File: config.mk
export PLATFORM = ihp-sg13g2
export DESIGN_NAME = uart_rx_oversample
export DESIGN_NICKNAME = d
export VERILOG_FILES = /design/src/rtl/uart_rx_oversample.sv
export SDC_FILE = /design/constraint.sdc
export NUM_CORES = 1
export LEC_CHECK = 0
export BUFFER_PORTS_ARGS = -buffer_cell sg13g2_buf_2
export CAP_MARGIN = 20
export CORE_MARGIN = 25
export CORE_UTILIZATION = 35
export DETAILED_ROUTE_END_ITERATION = 10
export GPL_ROUTABILITY_DRIVEN = 0
export PLACE_DENSITY = 0.49
export SKIP_CTS_REPAIR_TIMING = 1
export SLEW_MARGIN = 10
export SYNTH_ARGS = -nofsm -noshare
export SYNTH_HDL_FRONTEND = slang
export SYNTH_SLANG_ARGS = --single-unit
File: constraint.sdc
create_clock -name clk -period 2.9 [get_ports clk]
set_clock_uncertainty 0.1 [all_clocks]
set_input_delay 0.29 -clock clk [delete_from_list [all_inputs] [get_ports clk]]
set_output_delay 0.29 -clock clk [all_outputs]
set_load 0.01 [all_outputs]
File: src/rtl/uart_rx_oversample.sv
// uart_rx_oversample
//   UART receiver for 8N1 frames, with an optional parity bit. The serial line is
//   sampled at OVERSAMPLE ticks per bit. Each bit is decided by a 2-of-3 majority
//   vote taken at the middle of the bit. Framing and parity errors are flagged.
//   The divisor is programmed the same way as in the companion transmitter:
//   it is the number of clk cycles per oversample tick.
//
// Ports
//   clk        in   single clock
//   areset     in   synchronous, active-high reset
//   divisor    in   clk cycles per oversample tick; 0 is treated as 1
//   rx         in   asynchronous serial input, idle high
//   out_data   out  last received word, held until the next rx_done
//   rx_done    out  one-clk pulse: frame complete, out_data and error flags valid
//   frame_err  out  stop bit was sampled low (updated with rx_done)
//   parity_err out  parity mismatch (updated with rx_done; always 0 without parity)
//   busy       out  receiver is not idle
//
// state  | meaning
// IDLE   | line idle, waiting for a 1->0 edge on rx_s
// START  | checking the start bit at mid-bit; a high vote is a false start
// DATA   | shifting data bits in LSB first, one vote per bit
// PARITY | sampling the parity bit and computing the mismatch
// STOP   | sampling the stop bit; result and flags are published on the next clk
// BREAK  | stop bit was low; waits for rx_s high for one full tick
module uart_rx_oversample #(
  parameter int DATA_BITS  = 8,
  parameter int OVERSAMPLE = 16,
  parameter int DIV_WIDTH  = 16,
  parameter int PARITY_EN  = 0,
  parameter int PARITY_ODD = 0
) (
  input  logic                 clk,
  input  logic                 areset,
  input  logic [DIV_WIDTH-1:0] divisor,
  input  logic                 rx,
  output logic [DATA_BITS-1:0] out_data,
  output logic                 rx_done,
  output logic                 frame_err,
  output logic                 parity_err,
  output logic                 busy
);

  localparam int SW = $clog2(OVERSAMPLE);
  localparam int BW = $clog2(DATA_BITS + 1);

  localparam logic [SW-1:0] SAMP_A    = SW'(OVERSAMPLE/2 - 1);
  localparam logic [SW-1:0] SAMP_B    = SW'(OVERSAMPLE/2);
  localparam logic [SW-1:0] SAMP_C    = SW'(OVERSAMPLE/2 + 1);
  localparam logic [SW-1:0] SAMP_LAST = SW'(OVERSAMPLE - 1);
  localparam logic [BW-1:0] BITS_LAST = BW'(DATA_BITS - 1);
  localparam logic          PAR_EN    = (PARITY_EN != 0);
  localparam logic          PAR_ODD   = (PARITY_ODD != 0);

  typedef enum logic [2:0] {
    S_IDLE, S_START, S_DATA, S_PARITY, S_STOP, S_BREAK
  } state_t;

  state_t               state_q, state_d;
  logic                 rx_meta_q, rx_meta_d;
  logic                 rx_s_q, rx_s_d;
  logic                 rx_prev_q, rx_prev_d;
  logic [DIV_WIDTH-1:0] div_q, div_d;
  logic [DIV_WIDTH-1:0] tick_cnt_q, tick_cnt_d;
  logic [SW-1:0]        samp_cnt_q, samp_cnt_d;
  logic [1:0]           vote_q, vote_d;
  logic [BW-1:0]        bit_cnt_q, bit_cnt_d;
  logic [DATA_BITS-1:0] shreg_q, shreg_d;
  logic                 par_err_n_q, par_err_n_d;
  logic [DATA_BITS-1:0] out_data_q, out_data_d;
  logic                 rx_done_q, rx_done_d;
  logic                 frame_err_q, frame_err_d;
  logic                 parity_err_q, parity_err_d;

  logic tick;
  logic decide;
  logic maj;
  logic start_edge;

  // The counter only runs outside IDLE, so ticks are always phase-aligned to the start edge.
  assign tick       = (state_q != S_IDLE) && (tick_cnt_q == (div_q - DIV_WIDTH'(1)));
  assign decide     = tick && (samp_cnt_q == SAMP_C);
  // The third vote is the live sample, so the bit is decided on the same clk as that tick.
  assign maj        = (vote_q[0] & vote_q[1]) | (vote_q[0] & rx_s_q) | (vote_q[1] & rx_s_q);
  assign start_edge = rx_prev_q & ~rx_s_q;

  always_ff @(posedge clk) begin
    if (areset) begin
      state_q      <= S_IDLE;
      rx_meta_q    <= 1'b1;
      rx_s_q       <= 1'b1;
      rx_prev_q    <= 1'b1;
      div_q        <= DIV_WIDTH'(1);
      tick_cnt_q   <= '0;
      samp_cnt_q   <= '0;
      vote_q       <= '0;
      bit_cnt_q    <= '0;
      shreg_q      <= '0;
      par_err_n_q  <= 1'b0;
      out_data_q   <= '0;
      rx_done_q    <= 1'b0;
      frame_err_q  <= 1'b0;
      parity_err_q <= 1'b0;
    end else begin
      state_q      <= state_d;
      rx_meta_q    <= rx_meta_d;
      rx_s_q       <= rx_s_d;
      rx_prev_q    <= rx_prev_d;
      div_q        <= div_d;
      tick_cnt_q   <= tick_cnt_d;
      samp_cnt_q   <= samp_cnt_d;
      vote_q       <= vote_d;
      bit_cnt_q    <= bit_cnt_d;
      shreg_q      <= shreg_d;
      par_err_n_q  <= par_err_n_d;
      out_data_q   <= out_data_d;
      rx_done_q    <= rx_done_d;
      frame_err_q  <= frame_err_d;
      parity_err_q <= parity_err_d;
    end
  end

  always_comb begin
    state_d      = state_q;
    rx_meta_d    = rx;
    rx_s_d       = rx_meta_q;
    rx_prev_d    = rx_s_q;
    div_d        = div_q;
    tick_cnt_d   = tick ? '0 : tick_cnt_q + DIV_WIDTH'(1);
    samp_cnt_d   = samp_cnt_q;
    vote_d       = vote_q;
    bit_cnt_d    = bit_cnt_q;
    shreg_d      = shreg_q;
    par_err_n_d  = par_err_n_q;
    out_data_d   = out_data_q;
    rx_done_d    = 1'b0;
    frame_err_d  = frame_err_q;
    parity_err_d = parity_err_q;

    if (tick) begin
      samp_cnt_d = (samp_cnt_q == SAMP_LAST) ? '0 : samp_cnt_q + SW'(1);
      if (samp_cnt_q == SAMP_A) vote_d[0] = rx_s_q;
      if (samp_cnt_q == SAMP_B) vote_d[1] = rx_s_q;
    end

    case (state_q)
      S_IDLE: begin
        tick_cnt_d = '0;
        samp_cnt_d = '0;
        if (start_edge) begin
          state_d     = S_START;
          div_d       = (divisor == '0) ? DIV_WIDTH'(1) : divisor;
          bit_cnt_d   = '0;
          par_err_n_d = 1'b0;
        end
      end
      S_START: begin
        if (decide) state_d = maj ? S_IDLE : S_DATA;
      end
      S_DATA: begin
        if (decide) begin
          shreg_d   = {maj, shreg_q[DATA_BITS-1:1]};
          bit_cnt_d = bit_cnt_q + BW'(1);
          if (bit_cnt_q == BITS_LAST) state_d = PAR_EN ? S_PARITY : S_STOP;
        end
      end
      S_PARITY: begin
        if (decide) begin
          par_err_n_d = (^shreg_q) ^ maj ^ PAR_ODD;
          state_d     = S_STOP;
        end
      end
      S_STOP: begin
        if (decide) begin
          rx_done_d    = 1'b1;
          out_data_d   = shreg_q;
          frame_err_d  = ~maj;
          parity_err_d = PAR_EN & par_err_n_q;
          // Returning to IDLE at mid-stop leaves half a bit to catch a back-to-back start.
          state_d      = maj ? S_IDLE : S_BREAK;
        end
      end
      S_BREAK: begin
        // Any low sample restarts the one-tick high qualification window.
        if (!rx_s_q) tick_cnt_d = '0;
        else if (tick) state_d = S_IDLE;
      end
      default: state_d = S_IDLE;
    endcase
  end

  always_comb begin
    busy       = (state_q != S_IDLE);
    out_data   = out_data_q;
    rx_done    = rx_done_q;
    frame_err  = frame_err_q;
    parity_err = parity_err_q;
  end

endmodule

==> results of run 1 <==
==> synthesized netlist by cell type, drive strengths merged, types with 2 or more instances <==
cell / n
nand4: 14
a22oi: 2
and2: 3
or4: 5
nand3: 17
nor2: 43
buf: 33
dfrbpq: 66
o21ai: 12
a21o: 4
nand3b: 7
a21oi: 21
or2: 10
nand2: 48
nor4: 14
a221oi: 2
and4: 5
xnor2: 15
nor3: 10
inv: 17
xor2: 14
mux2: 24
nand2b: 11
nor2b: 24
and3: 3
==> sequential cells by signal, indices dropped and copies added, names as in the netlist, 2 cells and up <==
signal and cells:
div_q 16, tick_cnt_q 16, out_data 8, shreg_q 8
bit_cnt_q 4, samp_cnt_q 4, state_q 3, vote_q 2
==> routing by layer <==
layer / routed length [µm] / global-route usage / up-vias
Metal2: 5954 / 0.1068 / 1287
Metal4: 75 / 0 / 2
Metal3: 5515 / 0.08116 / 21
Metal5: 14 / 0 / -
Metal1: - / - / 1644
==> metrics by stage <==
| stage | utilization | hold WS, ns | cell area [µm²] |
|---|---|---|---|
| after floorplan | - | 0.1665 | 7414 |
| after global placement | 0.3909 | 0.1774 | 7455 |
| after detailed placement | 0.3909 | 0.1780 | 7455 |
| after CTS | 0.4342 | 0.04962 | 8281 |
| after global routing | 0.4342 | 0.02248 | 8281 |
| final | 0.4342 | 0.05703 | 8281 |
==> worst register-to-register path: stages, from the launching register on <==
cell	delay, ns
dfrbpq_1	0.22
nor4_1	0.31
nand3_1	0.38
and4_2	0.22
nor4_1	0.17
o21ai_1	0.18
buf_1	0.17
nand2_2	0.13
nand3b_1	0.15
buf_1	0.19
nor2_1	0.09
==> cell families after synthesis <==
kind of cell	Yosys count	synth area share
DFF	66	0.4658
buffers and inverters	50	0.06743
xor gates and xnor gates	29	0.06064
and+or+nand+nor	215	0.2833
other	2	0.002091
muxes	24	0.06299
AOI/OAI and AO/OA	41	0.05775
==> cell type report <==
class	instances	area, µm²
sequential	66	3233
tie	67	486.3
fill	1174	10790
timing repair buffer	50	417.3
clock inverter	14	76.20
multi-input combinational	309	3226
clock buffer	17	749.3
inverter	17	92.53
==> report_power, final <==
| group | switching [µW] | internal (µW) | total (µW) |
|---|---|---|---|
| clock | 352 | 839 | 1190 |
| sequential | 7.65 | 1240 | 1250 |
| combinational | 67.9 | 39.2 | 107 |
| total | 428 | 2120 | 2550 |
==> worst paths after layout <==
check / slack (ns) / end / from
worst max-delay path: 0.48 / tick_cnt_q[10] / div_q[4]
worst min-delay path: 0.06 / rx_meta_q / rx
worst max register to register: 0.48 / tick_cnt_q[10] / div_q[4]
worst min register to register: 0.19 / rx_prev_d / rx_meta_q
==> flow_metrics.py, run 1 <==
metrics = {
    "hold_path": {
        "hold_path.class": "input port to flop",
        "hold_depth": 2,
    },
    "critical_path": {
        "cpPeakStageDelay_ns": 0.38,
        "cpMaxStageDelayCell": "nand3_1",
        "path_buf_inv": 2,
        "path_cells": "nor4_1 > nand3_1 > and4_2 > nor4_1 > o21ai_1 > buf_1 > nand2_2 > nand3b_1 > buf_1 > nor2_1",
        "required_ns": 2.96,
        "worst-path-stages": 10,
        "crit_arrival_ns": 2.48,
        "worst-setup-path-type": "flop to flop",
        "crit_path_start_kind": "flop",
        "r2r_cells": 10,
        "cp_max_fo": 8,
        "end_kind": "flop",
        "worst_path_dominant_cell_family": "simple AND/OR/NAND/NOR gates",
    },
    "global_route": {
        "grt_overflow": 0,
        "grt_max_degree": 17,
        "grt_pass1_vias": 3159,
        "antenna_found_initial": 0,
        "grt_pass1_wl_um": 19030,
        "grtUsageTotal": 0.04636,
    },
    "sta": {
        "setup_ws_ns": 0.4802,
        "min_period_ns": 2.420,
        "slew_viol_final": 0,
        "max_freq_mhz": 413.3,
        "setup-tns-final_ns": 0,
        "final_hold_viol_count": 0,
        "worst_pin_slew_ns": 0.3837,
        "post-route-period-util": 0.8344,
        "max_slew_margin": 0.8470,
        "finalSetupViolations": 0,
        "drv_fanout": 1,
        "grt_setup_unrepaired": "false",
    },
    "final_layout": {
        "fin_cells": 540,
        "antenna_cells": 0,
        "syn_to_final_growth_pct": 19.29,
        "final_nets": 547,
        "drive_above_1_share": 0.1000,
        "final_cell_mix": "66 x dfrbpq_1, 66 x tiehi, 47 x nand2_1",
    },
    "synthesis": {
        "synth_cell_types": 38,
        "seq_area_frac_synth": 0.4658,
        "yosysTopAreaCell": "dfrbpq_1",
        "synth_top_area_share": 0.4658,
        "ys.warnings.count": 1,
        "syn_inst": 427,
        "synth_area_leaders": "dfrbpq_1 47%, mux2_1 6.0%, nand2_1 4.9%",
        "ys.flop_type": "dfrbpq_1",
        "netlist_area_um2": 6942,
        "avgSynthCellArea_um2": 16.26,
        "synth_seq_cells": 66,
    },
    "drt": {
        "drc": 0,
        "drt-total-wl_um": 11560,
        "vias": 2954,
        "wire_per_inst_um": 21.41,
        "viasPerCell": 5.470,
        "drt_iter0_drc": 110,
        "ant_nets": 0,
        "dr.pass1.iters": 4,
    },
    "placed_design": {
        "placed_cells": 509,
        "post-place-ws_ns": 0.4313,
        "hpwl_um": 8835,
        "io_buffers": 29,
    },
    "floorplanning": {
        "fp-row-count": 36,
        "die-area_um2": 36420,
        "die_w_um": 190.8,
        "well_tap_count": 0,
        "die_y_um": 190.8,
        "start_util": 0.3640,
        "core_um2": 19070,
        "io_pins": 31,
    },
    "clocking": {
        "insertion_delay_ns": 0.30,
        "cts_max_level": 4,
        "clock_sinks": 66,
        "path_clk_slew_ns": 0.03,
        "cts-buffers-inserted": 17,
        "cts_tree": "done",
        "clockBufferDepth": 2,
        "cts_root_buf": "buf_8",
    },
    "power_and_ir_drop": {
        "p_leak_uw": 0.7120,
        "power_per_cell_area_nw_per_um2": 307.5,
        "irDropWorstVdd_mv": 20.54,
        "fin_total_pwr_uw": 2547,
    },
    "status": {
        "violations": "max-fanout violations",
        "status": "complete, but fails checks",
    },
    "job": {
        "cap_viol_max_count": 0,
    },
}
Note: power is estimated with default switching activity, not from simulation.
==> run 2: changes to the inputs <==
clock period = 2.43 ns   (was 2.9 ns; I/O delays follow)
==> flow_metrics.py, run 2 (same netlist as run 1, synthesis figures left out) <==
metrics = {
    "critical_path": {
        "required_ns": 2.50,
        "worst-setup-path-type": "flop to flop",
        "cpPeakStageDelay_ns": 0.25,
        "timing.rr.start": "div_q[0]",
        "crit_arrival_ns": 2.25,
        "cpMaxStageDelayCell": "nor4_2",
        "cp_max_fo": 7,
        "path_buf_inv": 2,
        "critPathLaunch": "div_q[0]",
        "worst_path_dominant_cell_family": "simple AND/OR/NAND/NOR gates",
        "end_kind": "flop",
        "path_cells": "nor4_2 > buf_1 > or2_2 > nand4_1 > o21ai_1 > and4_1 > nand4_1 > buf_1 > mux2_1 > nor2b_1",
        "crit_path_start_kind": "flop",
    },
    "floorplanning": {
        "well_tap_count": 0,
        "io_pins": 31,
        "die-area_um2": 36420,
        "fp-row-count": 36,
        "die_w_um": 190.8,
        "core_um2": 19070,
        "die_y_um": 190.8,
        "start_util": 0.3640,
    },
    "power_and_ir_drop": {
        "p_leak_uw": 0.7091,
        "irDropWorstVdd_mv": 3.735,
        "power_per_cell_area_nw_per_um2": 363.8,
        "fin_total_pwr_uw": 3035,
    },
    "sta": {
        "worst_pin_slew_ns": 0.2949,
        "fin_hold_ws_ns": 0.02322,
        "max_freq_mhz": 459.3,
        "slew_viol_final": 0,
        "setup-tns-final_ns": 0,
        "drv_fanout": 1,
        "final_hold_viol_count": 0,
        "post-route-period-util": 0.8960,
        "finalSetupViolations": 0,
        "max_slew_margin": 0.8824,
        "min_period_ns": 2.177,
        "grt_setup_unrepaired": "false",
    },
    "clocking": {
        "cts_max_level": 4,
        "insertion_delay_ns": 0.29,
        "clockBufferDepth": 2,
        "clock_sinks": 66,
        "cts_tree": "done",
        "cts-buffers-inserted": 17,
        "path_clk_slew_ns": 0.03,
        "cts_root_buf": "buf_8",
    },
    "final_layout": {
        "final_core_util": 0.4375,
        "syn_to_final_growth_pct": 20.20,
        "antenna_cells": 0,
        "final_cell_mix": "66 x dfrbpq_1, 66 x tiehi, 47 x nand2_1",
        "drive_above_1_share": 0.1044,
        "largest_registers": "div_q: 16 flops, tick_cnt_q: 16 flops",
        "final_nets": 553,
        "nFillCells": 1174,
        "fin_area_um2": 8344,
    },
    "drt": {
        "drt-total-wl_um": 11890,
        "viasPerCell": 5.544,
        "dr.pass1.iters": 4,
        "ant_nets": 0,
        "drc": 0,
        "drt_iter0_drc": 91,
        "vias": 3027,
        "wire_per_inst_um": 21.78,
    },
    "placed_design": {
        "place_area_um2": 7477,
        "hpwl_um": 9162,
        "io_buffers": 29,
    },
    "hold_path": {
        "hold_path.class": "input port to flop",
        "hold_start": "rx",
    },
    "job": {
        "cap_viol_max_count": 0,
    },
    "global_route": {
        "antenna_found_initial": 0,
        "grt_pass1_vias": 3154,
        "grt_max_degree": 17,
        "grt_overflow": 0,
        "grtUsageTotal": 0.04698,
        "grt_pass1_wl_um": 19370,
    },
    "status": {
        "status": "complete, but fails checks",
        "violations": "max-fanout violations",
    },
}
==> run 2: worst paths after layout <==
check	slack (ns)	endpoint	cells after the start
worst max-delay path	0.25	out_data[6]	10
worst max register to register	0.25	out_data[6]	10
worst min register to register	0.19	rx_prev_d	1
worst min-delay path	0.02	rx_meta_q	2
==> run 2: report_power, final <==
group,switching (µW),internal [µW]
Sequential,9.37,1480
Clock,409,1000
Combinational,85.1,50.9
==> run 2: stage by stage <==
| stage | instances | setup WS (ns) |
|---|---|---|
| detailed placement | 512 | 0.06406 |
| finish | 546 | 0.2526 |
| global placement | 512 | 0.1396 |
| floorplan | 492 | 0.4773 |
| global route | 546 | 0.03060 |
| CTS | 543 | 0.06131 |
==> run 2: area by class of cell <==
class                      count  area [µm²]  share of cell area
timing repair buffer          56       469.9             0.05632
multi-input combinational    309        3237              0.3879
inverter                      17       92.53             0.01109
clock buffer                  17       749.3             0.08980
clock inverter                14       76.20            0.009132
sequential                    66        3233              0.3875
tie                           67       486.3             0.05827
==> run 2: layer usage <==
metal / wire [µm] / GRT usage / vias up
Metal4: 85 / 0 / 0
Metal2: 6134 / 0.1111 / 1350
Metal3: 5673 / 0.08002 / 26
Metal1: - / - / 1651
Metal5: 0 / 0 / -
==> run 2: worst reg2reg max path: cells and delay by family (launching register included) <==
kind | cells | stage delay (ns)
simple gates | 6 | 0.96
buf+inv | 2 | 0.42
flops | 1 | 0.22
compound gates | 1 | 0.18
mux | 1 | 0.17
